<file path="config.mk">
export PLATFORM = ihp-sg13g2
export DESIGN_NAME = fpu_rt_sched
export DESIGN_NICKNAME = d
export VERILOG_FILES = /design/src/rtl/fpu_rt_sched_pkg.sv /design/src/rtl/fpu_rt_sched_rr_arb.sv /design/src/rtl/fpu_rt_sched.sv
export SDC_FILE = /design/constraint.sdc
export NUM_CORES = 1
export LEC_CHECK = 0
export ABC_AREA = 1
export BUFFER_PORTS_ARGS = -buffer_cell sg13g2_buf_4
export CAP_MARGIN = 20
export CORE_MARGIN = 35
export CORE_UTILIZATION = 40
export CTS_BUF_LIST = sg13g2_buf_8
export DETAILED_ROUTE_END_ITERATION = 10
export GPL_TIMING_DRIVEN = 0
export PLACE_DENSITY = 0.65
export SYNTH_ARGS = -nofsm -noshare
export SYNTH_HDL_FRONTEND = slang
export SYNTH_SLANG_ARGS = --single-unit
</file>
<file path="constraint.sdc">
create_clock -name clk -period 1.14 [get_ports clk]
set_input_delay 0.228 -clock clk [delete_from_list [all_inputs] [get_ports clk]]
set_output_delay 0.228 -clock clk [all_outputs]
set_load 0.02 [all_outputs]
</file>
<file path="src/rtl/fpu_rt_sched_pkg.sv">
// Shared constants for the FP sqrt/div scheduler.
// Unit count, result latency, shadow length and op-field codes.
package fpu_rt_sched_pkg;

    localparam int NUM_UNITS  = 3;
    localparam int DATA_DLY   = 5;
    localparam int SHADOW_LEN = 3;
    localparam int OP_W       = 13;
    localparam int II_W       = 10;
    localparam int REG_W      = 9;

    localparam logic [OP_W-1:0] fop_div   = 13'h0020;
    localparam logic [OP_W-1:0] fop_divs  = 13'h0021;
    localparam logic [OP_W-1:0] fop_sqrt  = 13'h0040;
    localparam logic [OP_W-1:0] fop_sqrts = 13'h0041;

endpackage

</file>
<file path="src/rtl/fpu_rt_sched_rr_arb.sv">
// Round-robin one-hot arbiter; search starts one past the last grantee.
// Pointer resets to N-1 so index 0 is searched first.
module rr_arb_onehot #(
    parameter int N = 3
) (
    input  logic         clk,
    input  logic         rst,
    input  logic [N-1:0] req,
    output logic [N-1:0] grant
);

    localparam int PW = (N > 1) ? $clog2(N) : 1;

    logic [PW-1:0] ptr;
    logic [PW-1:0] nextPtr;
    logic [PW-1:0] idx;
    logic          found;

    always_comb begin
        grant   = '0;
        nextPtr = ptr;
        found   = 1'b0;
        idx     = '0;
        for (int i = 1; i <= N; i++) begin
            idx = PW'((int'(ptr) + i) % N);
            if (!found && req[idx]) begin
                grant[idx] = 1'b1;
                nextPtr    = idx;
                found      = 1'b1;
            end
        end
    end

    always_ff @(posedge clk or negedge rst) begin
        if (!rst) ptr <= PW'(N - 1);
        else      ptr <= nextPtr;
    end

endmodule

</file>
<file path="src/rtl/fpu_rt_sched.sv">
// Scheduler for the iterative root/divide units: request buffer,
// dispatch with start shadow, round-robin writeback and data steering.
module fpu_rt_sched
    import fpu_rt_sched_pkg::*;
#(
    parameter int NU   = NUM_UNITS,
    parameter int OPW  = OP_W,
    parameter int IIW  = II_W,
    parameter int RW   = REG_W,
    parameter int DDLY = DATA_DLY
) (
    input  logic           clk,
    input  logic           rst,
    input  logic           except,
    input  logic           req_en,
    input  logic [OPW-1:0] req_op,
    input  logic [IIW-1:0] req_II,
    input  logic [RW-1:0]  req_reg,
    output logic           req_pause,
    input  logic [NU-1:0]  unit_rdy,
    output logic [NU-1:0]  unit_start,
    output logic [OPW-1:0] start_op,
    output logic [IIW-1:0] start_II,
    output logic [RW-1:0]  start_reg,
    input  logic [NU-1:0]  unit_done,
    output logic [NU-1:0]  unit_grant,
    output logic           wb_en,
    output logic [NU-1:0]  wb_sel,
    output logic           wb_zero,
    output logic [NU-1:0]  busy
);

    localparam int EW = OPW + IIW + RW;
    localparam int SW = $clog2(SHADOW_LEN + 1);

    logic [EW-1:0] fifoMem [2];
    logic          rdPtr;
    logic          wrPtr;
    logic [1:0]    count;
    logic          push;
    logic          pop;
    logic [EW-1:0] head;

    logic [SW-1:0] shadow [NU];
    logic [NU-1:0] shadowOn;
    logic [NU-1:0] elig;
    logic [NU-1:0] startVec;
    logic [NU-1:0] selPipe [DDLY];

    assign req_pause = (count == 2'd2);
    assign push      = req_en & ~req_pause & ~except;
    assign head      = fifoMem[rdPtr];

    always_comb begin
        shadowOn = '0;
        for (int n = 0; n < NU; n++) shadowOn[n] = (shadow[n] != '0);
    end

    // lowest-index eligible unit; start_* come only from the registered head
    assign elig     = unit_rdy & ~shadowOn;
    assign startVec = (count != 2'd0 && !except) ? (elig & (~elig + NU'(1))) : '0;
    assign pop      = |startVec;

    assign unit_start = startVec;
    assign {start_op, start_II, start_reg} = pop ? head : '0;
    assign busy = ~unit_rdy | shadowOn;

    always_ff @(posedge clk or negedge rst) begin
        if (!rst) begin
            count      <= 2'd0;
            rdPtr      <= 1'b0;
            wrPtr      <= 1'b0;
            fifoMem[0] <= '0;
            fifoMem[1] <= '0;
        end else if (except) begin
            count <= 2'd0;
            rdPtr <= 1'b0;
            wrPtr <= 1'b0;
        end else begin
            if (push) begin
                fifoMem[wrPtr] <= {req_op, req_II, req_reg};
                wrPtr          <= ~wrPtr;
            end
            if (pop) rdPtr <= ~rdPtr;
            count <= count + {1'b0, push} - {1'b0, pop};
        end
    end

    always_ff @(posedge clk or negedge rst) begin
        if (!rst) begin
            for (int n = 0; n < NU; n++) shadow[n] <= '0;
        end else begin
            for (int n = 0; n < NU; n++) begin
                if (startVec[n])        shadow[n] <= SW'(SHADOW_LEN);
                else if (shadowOn[n])   shadow[n] <= shadow[n] - SW'(1);
            end
        end
    end

    rr_arb_onehot #(.N(NU)) uArb (
        .clk   (clk),
        .rst   (rst),
        .req   (unit_done),
        .grant (unit_grant)
    );

    assign wb_en = |unit_grant;

    // keeps shifting through a flush so in-flight results still land
    always_ff @(posedge clk or negedge rst) begin
        if (!rst) begin
            for (int i = 0; i < DDLY; i++) selPipe[i] <= '0;
        end else begin
            selPipe[0] <= unit_grant;
            for (int i = 1; i < DDLY; i++) selPipe[i] <= selPipe[i-1];
        end
    end

    assign wb_sel  = selPipe[DDLY-1];
    assign wb_zero = ~|wb_sel;

    assert property (@(posedge clk) disable iff (!rst)
        !(req_en && req_pause && !except));

endmodule

</file>
==> qor.yml, run 1 <==
outcome:
  outcome: "complete, but fails checks"
  violations: "max-fanout violations, negative setup slack"
floorplan:
  tap_cells: 0
  initial_core_util_pct: 41.6
  io_pins: 89
  coreArea_um2: 18200
  chipWidth_um: 207
  die-height_um: 207
  rows: 35
  fp.dieArea_um2: 43000
critical_path:
  cp-startpoint: "uArb.ptr[1]"
  cpLargestDelayFamily: "compound AO/OA/AOI/OAI gates"
  max_stage_delay_ns: 0.20
  worstSetupPathType: "register to primary output"
  end_kind: "primary output"
  reg2reg_depth: 16
  cp.required_ns: 0.91
  crit_slowest_cell: "dfrbpq_2"
  cp_num_buf_inv: 3
  path_depth: 9
  timing.rr.start: "uArb.ptr[1]"
  start_kind: "register"
  cp.arrival_ns: 1.28
  crit_chain: "nor2_2, buf_2, a22oi_1, nand2_2, buf_2, nand2_2, o21ai_1, a21o_1, buf_8"
  cp_max_fo: 4
worst_hold_path:
  holdCritStartpoint: "except"
  worstHoldPathCells: 2
  hp-class: "input pin to register"
route:
  vias: 3806
  remaining_drc_errors: 0
  antenna_left: 0
  routed_wl_mm: 18.8
  avgRoutedWirePerCell_um: 26.7
  drtPass1Iterations: 4
  first_iter_violations: 179
  viasPerCell: 5.41
sta:
  drv_slew: 0
  timing_hold_violations_final: 0
  finalWorstSetupSlack_ns: -0.372
  slew_headroom_pct: 90.4
  setup_viol: 43
  drv_fanout: 1
  period_minus_slack_ns: 1.51
  fin_crit_sh_pct: 133
  rsz0062_at_grt: "true"
  worst_slew_pin_slew_ns: 0.240
  skew_ns: 0.00629
  timing.fmax_mhz: 661
synth:
  avgSynthCellArea_um2: 16.0
  synth_flop_cell: "dfrbpq_1"
  syn_area_um2: 7560
  syn_inst: 471
  ys_seq_elements: 91
  yosysSeqAreaShare_pct: 59.0
  ys.warnings.count: 1
  syn_nets: 513
  synth_cell_type_count: 26
cts:
  cts_root_buf: "buf_8"
  clock_sinks: 91
  clk_path_buf_depth: 2
  insertion_delay_ns: 0.23
  path_clk_slew_ns: 0.03
  cts_max_level: 4
  ctsHoldBuffers: 0
  cts_tree: "built"
  cts_buffers: 17
flow_run:
  max-cap-violations: 0
place:
  dp_slack_ns: -0.384
  dp_hpwl_mm: 13.4
  io_buffers: 88
  gp_congestion: 0.518
grt:
  grt_pass1_vias: 4102
  antenna_found_initial: 0
  grt_pass1_wl_mm: 28.7
  grt_overflow: 0
  grt_max_degree: 17
  track_usage_pct: 5.97
cells_and_area:
  drive_gt1_share_pct: 35.1
  antenna_cells: 0
  layout.nets: 742
  area_growth_pct: 49.7
power_and_ir_drop:
  finalPower_mw: 11.5
  power_density_nw_per_um2: 1020
  p_leak_nw: 536
  ir_worst_vdd_uv: 11800
## per-stage QoR
step | hold WS, ns | instances | instance area, um2 | util, % | setup TNS, ns
floorplan | 0.184 | 471 | 7560 | - | -1.68
global placement | 0.184 | 559 | 8840 | 48.7 | -5.84
detailed placement | 0.184 | 599 | 9130 | 50.2 | -21.09
CTS | 0.152 | 706 | 11000 | 60.7 | -8.98
global route | 0.152 | 703 | 11300 | 62.3 | -15.72
finish | 0.167 | 703 | 11300 | 62.3 | -11.76
## where the power goes
| group | internal, mW | switching (mW) |
|---|---|---|
| Combinational | 1.85 | 1.72 |
| Clock | 1.10 | 0.787 |
| Sequential | 5.72 | 0.313 |
## routing by layer
layer   vias to the layer above  global-route usage (%)  wire [um]
Metal1                     2026                       -          -
Metal2                     1723                    16.2      10900
Metal3                       57                    8.51       7610
Metal4                        0                       0        311
Metal5                        -                       0          0
## state kept, by name, indices dropped and copies added, names as in the netlist
signal,flops
selPipe,12
wb_sel,3
wrPtr,1
shadow,6
uArb.ptr,2
rdPtr,1
fifoMem,64
count,2
## cell usage in the layout (no fill, tap or decap), types with 9 or more instances in the layout
cell type and n:
inv_1 44, a21oi_1 36, dfrbpq_1 81, nand2_1 107, inv_4 9, dfrbpq_2 10, buf_1 96, a21oi_2 33
nor2_1 34, buf_4 59, nand2_2 19, nor2_2 9, buf_8 76, o21ai_1 36, buf_2 19
## cell families (layout without fill, tap and decap cells)
kind of cell	after synthesis	in the layout	share of synthesized area, %
AOI/OAI and AO/OA	111	111	13.6
DFF	91	91	59.0
and+or+nand+nor	189	189	19.6
xor gates and xnor gates	2	2	0.384
buffers and inverters	78	310	7.39
## path summary, 6_finish.rpt
kind / endpoint / slack [ns]
max: unit_grant[0] / -0.37
min: count[0] / 0.17
max reg2reg: selPipe[13] / -0.34
min reg2reg: wb_sel[1] / 0.19
max in group asynchronous: fifoMem[25] / 0.25
min in group asynchronous: shadow[4] / 0.39
## final cells by class
| class | count | area (um2) |
|---|---|---|
| clock buffers | 17 | 401 |
| fillers | 923 | 6850 |
| multi-input cells | 302 | 2780 |
| flip-flops and latches | 91 | 4480 |
| plain buffers | 26 | 301 |
| repair buffers | 211 | 3000 |
| inverters | 51 | 332 |
| clock inverters | 5 | 27.2 |
## timing repair
action / 4_1_cts / 5_1_grt
pin swaps: 17 / 17
endpoints found under the setup margin: 89 / 102
resized for setup: 144 / 50
setup buffers: 92 / 32
## synthesized netlist by cell type (2+ instances only)
library cell | n | area [um2]
buf_8 | 2 | 47.2
xnor2_1 | 2 | 29.0
inv_2 | 7 | 50.8
a22oi_1 | 2 | 21.7
nand2_2 | 10 | 109
buf_2 | 4 | 36.3
a21oi_1 | 68 | 617
dfrbpq_1 | 91 | 4460
buf_4 | 3 | 43.5
nor2b_1 | 3 | 27.2
a21o_1 | 4 | 50.8
o21ai_1 | 36 | 327
nand3_1 | 8 | 72.6
nor2_2 | 6 | 65.3
nor3_1 | 4 | 36.3
inv_1 | 42 | 229
nor2_1 | 37 | 269
inv_4 | 2 | 21.8
nand2_1 | 116 | 842
buf_1 | 18 | 131
## worst register-to-register path: stages, from the launching register on
cell and delay (ns):
dfrbpq_2 0.20, nor2_2 0.11, buf_2 0.11, a22oi_1 0.08, nand2_2 0.06, buf_2 0.08, nand2_2 0.07, nor2b_1 0.10
nor2_2 0.07, nand2_2 0.06, buf_1 0.07, buf_1 0.06, buf_1 0.06, buf_1 0.06, buf_1 0.06, buf_1 0.07
buf_1 0.07
(Power assumes the default switching activity.)
==> run 2: changes to the inputs <==
--- a/config.mk
+++ b/config.mk
@@ -13,6 +13,7 @@
 export CTS_BUF_LIST = sg13g2_buf_8
 export DETAILED_ROUTE_END_ITERATION = 10
 export GPL_TIMING_DRIVEN = 0
+export MAX_ROUTING_LAYER = Metal4
 export PLACE_DENSITY = 0.65
 export SYNTH_ARGS = -nofsm -noshare
 export SYNTH_HDL_FRONTEND = slang
==> constraint.sdc (replaced) <==
create_clock -name clk -period 1.14 [get_ports clk]
set_input_delay 0 -clock clk [delete_from_list [all_inputs] [get_ports clk]]
set_output_delay 0 -clock clk [all_outputs]
set_load 0.02 [all_outputs]
==> run 2 against run 1 <==
The flow still finishes with violations (max-fanout violations, negative setup slack). Clock power barely moved. Largest power group unchanged. Combinational power is 6.1% lower. Critical path depth is 2 higher. Worst setup slack gained 0.28 ns. Final cell count grew 1.1%.
==> qor.yml, run 2 (same netlist as run 1, synthesis figures left out) <==
route:
  highest_layer: "Metal4"
  routed_wl_mm: 18.6
  viasPerCell: 5.49
  remaining_drc_errors: 0
  route.metal3.wl_mm: 7.58
  vias: 3906
  wl_metal2_mm: 10.9
  first_iter_violations: 204
  drtPass1Iterations: 4
  avgRoutedWirePerCell_um: 26.2
  antenna_left: 0
  route.metal4.wl_um: 166
cells_and_area:
  final_common_cell: "nand2_1"
  largest_reg_flops: 64
  top_regs: "fifoMem: 64 flops, selPipe: 12 flops, shadow: 6 flops"
  drive_gt1_share_pct: 32.8
  area_growth_pct: 52.4
  seqCellArea_um2: 4470
  antenna_cells: 0
  layout.nets: 750
  multi_input_area_um2: 2770
  fill_cells: 912
  layout.cells.non_filler: 711
  final_util_pct: 63.4
  most-common-layout-cells: "nand2_1, dfrbpq_1, buf_1"
  top_register: "fifoMem"
sta:
  finalWorstSetupSlack_ns: -0.0955
  drv_fanout: 1
  timing.fmax_mhz: 809
  slew_headroom_pct: 90.6
  timing.hold.ws_ns: 0.0427
  drv_slew: 0
  rsz0062_at_grt: "true"
  worst_slew_pin_slew_ns: 0.236
  timing_hold_violations_final: 0
  skew_ns: 0.00411
  setup_viol: 27
  period_minus_slack_ns: 1.24
  fin_crit_sh_pct: 108
floorplan:
  rows: 35
  fp.dieArea_um2: 43000
  tap_cells: 0
  io_pins: 89
  coreArea_um2: 18200
  die-height_um: 207
  initial_core_util_pct: 41.6
  chipWidth_um: 207
cts:
  path_clk_slew_ns: 0.03
  cts_tree: "built"
  clk_path_buf_depth: 2
  cts_max_level: 4
  insertion_delay_ns: 0.23
  cts_root_buf: "buf_8"
  cts_buffers: 17
  clock_sinks: 91
critical_path:
  start_kind: "register"
  end_kind: "primary output"
  cp.arrival_ns: 1.24
  cp_max_fo: 5
  cp.required_ns: 1.14
  worstSetupPathType: "register to primary output"
  r2r_slack_ns: 0.02
grt:
  grt_overflow: 0
  antenna_found_initial: 0
  grt_pass1_vias: 4075
  grt_pass1_wl_mm: 28.2
  track_usage_pct: 7.99
  grt_max_degree: 17
place:
  io_buffers: 88
  gp_congestion: 0.634
  dp_hpwl_mm: 13.5
  numPlacedInstances: 598
power_and_ir_drop:
  p_leak_nw: 525
  power_density_nw_per_um2: 978
  ir_worst_vdd_uv: 21100
worst_hold_path:
  hp-class: "input pin to register"
outcome:
  outcome: "complete, but fails checks"
  violations: "max-fanout violations, negative setup slack"
flow_run:
  max-cap-violations: 0
run 2: cell count changes in the layout (fill, tap and decap cells not counted), sizes merged:
cell	change
buf	-25
dlygate4sd3	+33
run 2: repair_timing:
item                       CTS  global route
hold buffers                33             0
hold endpoints to repair    65             0
setup endpoints to repair   95           102
pin swaps                   15            14
resized for setup          121            46
setup buffers               50            24
run 2: final timing paths:
check	depth (start not counted)	start	endpoint
min	4	unit_done[2]	uArb.ptr[1]
min in group asynchronous	2	rst	fifoMem[62]
max	11	uArb.ptr[1]	unit_grant[0]
min reg2reg	0	selPipe[7]	selPipe[4]
max reg2reg	11	uArb.ptr[1]	selPipe[12]
max in group asynchronous	4	rst	selPipe[4]
run 2: worst max-delay path, stage by stage, from the launching register on:
cell	delay [ns]
dfrbpq_2	0.19
nor2_2	0.11
nor2_2	0.09
nand2_2	0.05
inv_2	0.03
nor2_2	0.09
inv_2	0.05
nor2_2	0.06
nand2b_2	0.07
inv_4	0.04
a21o_1	0.13
buf_8	0.09
run 2: metrics by stage:
stage	setup slack, ns	TNS, ns	cell area [um2]	total power, mW
6_report	-0.0955	-0.569	11500	11.3
5_1_grt	-0.170	-3.23	11500	11.8
4_1_cts	-0.0644	-0.351	11200	11.1
3_5_place_dp	-0.367	-13.03	9120	8.37
3_3_place_gp	0.0361	0	8840	8.23
2_1_floorplan	0.0812	0	7560	7.33
run 2: report_power, final:
group | internal (mW) | switching, mW
Sequential | 5.72 | 0.310
Clock | 1.10 | 0.770
Combinational | 1.71 | 1.66
Total | 8.53 | 2.74
run 2: final cells by class:
class                           count  area share [%]
Multi-Input combinational cell    302            24.1
Buffer                             26            2.80
Timing Repair Buffer              219            27.8
Sequential cell                    91            38.8
Clock inverter                      5           0.236
Inverter                           51            2.82
Clock buffer                       17            3.48
run 2: per-layer routing:
layer	GRT usage, %	up-vias
Metal5	-	-
Metal3	8.27	41
Metal4	0	0
Metal2	15.6	1826
Metal1	-	2039
==> run 3: changes to the inputs <==
==> constraint.sdc (replaced) <==
create_clock -name clk -period 1.14 [get_ports clk]
set_input_delay 0.171 -clock clk [delete_from_list [all_inputs] [get_ports clk]]
set_output_delay 0.171 -clock clk [all_outputs]
set_load 0.02 [all_outputs]
==> run 3 against run 2 <==
The run still ends with max-fanout violations, negative setup slack unresolved. Final cell count decreased by 3.0%. Non-clock buffer count decreased by 21. Clock skew up 0.0016 ns. Via count shrank 1.8%. Critical path depth is 1 lower. Final area decreased by 0.49%. First-iteration DRC count decreased by 8.8%. Critical path type unchanged. Critical endpoint is now unit_grant[2]. Largest cell class unchanged.
==> qor.yml, run 3 (same netlist as run 1, synthesis figures left out) <==
cells_and_area:
  fill_cells: 900
  drive_gt1_share_pct: 39.4
  top_regs: "fifoMem: 64 flops, selPipe: 12 flops, shadow: 6 flops"
  antenna_cells: 0
  most-common-layout-cells: "nand2_1, buf_1, dfrbpq_1"
  area_growth_pct: 51.6
  layout.cells.non_filler: 690
  layout.nets: 729
  final_util_pct: 63.1
  largest_reg_flops: 64
  final_common_cell: "nand2_1"
  top_register: "fifoMem"
power_and_ir_drop:
  p_leak_nw: 532
  ir_worst_vdd_uv: 19100
  finalPower_mw: 11.5
  power_density_nw_per_um2: 1000
sta:
  timing.hold.ws_ns: 0.107
  drv_slew: 0
  timing.fmax_mhz: 710
  worst_slew_pin_slew_ns: 0.236
  drv_fanout: 1
  finalWorstSetupSlack_ns: -0.268
  setup_tns_ns: -6.83
  skew_ns: 0.00576
  period_minus_slack_ns: 1.41
  timing_hold_violations_final: 0
  rsz0062_at_grt: "true"
  setup_viol: 38
  slew_headroom_pct: 90.6
  fin_crit_sh_pct: 124
worst_hold_path:
  hp-class: "input pin to register"
  holdCritStartpoint: "except"
  min_to: "count[0]"
  worstHoldPathCells: 2
critical_path:
  timing.rr.start: "uArb.ptr[1]"
  crit_chain: "nor2_2, nor2_2, nand2_2, inv_2, nor2_2, buf_1, buf_1, nand3_1, nand3_1, buf_4"
  cpMostUsedCell: "nor2_2"
  cp.required_ns: 0.97
  crit_slowest_cell: "dfrbpq_2"
  reg2reg_to: "uArb.ptr[1]"
  max_stage_delay_ns: 0.20
  reg2reg_depth: 17
  end_kind: "primary output"
  cpLargestDelayFamily: "simple AND/OR/NAND/NOR gates"
  cp.arrival_ns: 1.24
  cp_num_buf_inv: 4
  r2r_slack_ns: -0.21
  cp_max_fo: 5
  start_kind: "register"
  worstSetupPathType: "register to primary output"
grt:
  gr-usage-metal3_pct: 8.27
  metal2_usage_pct: 15.4
  grt_pass1_vias: 3974
  busiest_layer: "Metal2"
  track_usage_pct: 7.92
  metal4_usage_pct: 0
  antenna_found_initial: 0
  grt_max_degree: 17
  grt_overflow: 0
  grt_pass1_wl_mm: 27.8
cts:
  cts_tree: "built"
  insertion_delay_ns: 0.23
  ctsHoldBuffers: 0
  cts_buffers: 17
  cts_max_level: 4
  cts_root_buf: "buf_8"
  path_clk_slew_ns: 0.03
  clk_path_buf_depth: 2
  clock_sinks: 91
floorplan:
  rows: 35
  tap_cells: 0
  die-height_um: 207
  fp.dieArea_um2: 43000
  initial_core_util_pct: 41.6
  io_pins: 89
  chipWidth_um: 207
  coreArea_um2: 18200
outcome:
  outcome: "complete, but fails checks"
  violations: "max-fanout violations, negative setup slack"
route:
  drtPass1Iterations: 4
  viasPerCell: 5.56
  avgRoutedWirePerCell_um: 27.2
  first_iter_violations: 186
  vias: 3835
  antenna_left: 0
  remaining_drc_errors: 0
  routed_wl_mm: 18.8
place:
  io_buffers: 88
  dp_hpwl_mm: 13.5
  numPlacedInstances: 598
  gp_congestion: 0.634
flow_run:
  max-cap-violations: 0
## run 3: through the flow
stage / cell area [um2] / setup slack [ns]
floorplan: 7560 / 0.00660
global placement: 8840 / -0.120
detailed placement: 9120 / -0.367
CTS: 10900 / -0.236
global route: 11500 / -0.357
finish: 11500 / -0.268
## run 3: repair_timing
action,4_1_cts,5_1_grt
setup buffers,63,33
cloned,0,0
gates resized for setup,154,70
pin swaps,20,17
setup endpoints to repair,99,103
## run 3: how the worst max path moves through the flow
stage | start | end | depth (start not counted)
after global routing | uArb.ptr[1] | unit_grant[2] | 10
after detailed placement | count[0] | fifoMem[56] | 9
after global placement | unit_rdy[1] | start_op[3] | 9
final | uArb.ptr[1] | unit_grant[2] | 10
after floorplan | shadow[2] | start_II[0] | 8
after CTS | uArb.ptr[0] | unit_grant[0] | 11
## run 3: where the power goes
part / total [mW] / internal [mW] / switching [mW]
clock network: 1.87 / 1.10 / 0.774
logic: 3.54 / 1.82 / 1.71
registers: 6.05 / 5.72 / 0.329
## run 3: final cells by class
class	count	area (um2)	share of cell area [%]
Sequential cell	91	4470	39.0
Buffer	25	386	3.37
Clock buffer	17	401	3.50
Clock inverter	5	27.2	0.237
Timing Repair Buffer	199	2940	25.6
Multi-Input combinational cell	302	2900	25.3
Inverter	51	332	2.90
## run 3: per-layer routing
layer | routed length, um | vias up | part of all wire, %
Metal5 | 0 | - | 0
Metal4 | 343 | 0 | 1.8
Metal3 | 7520 | 66 | 40
Metal2 | 10900 | 1763 | 58
Metal1 | - | 2006 | -
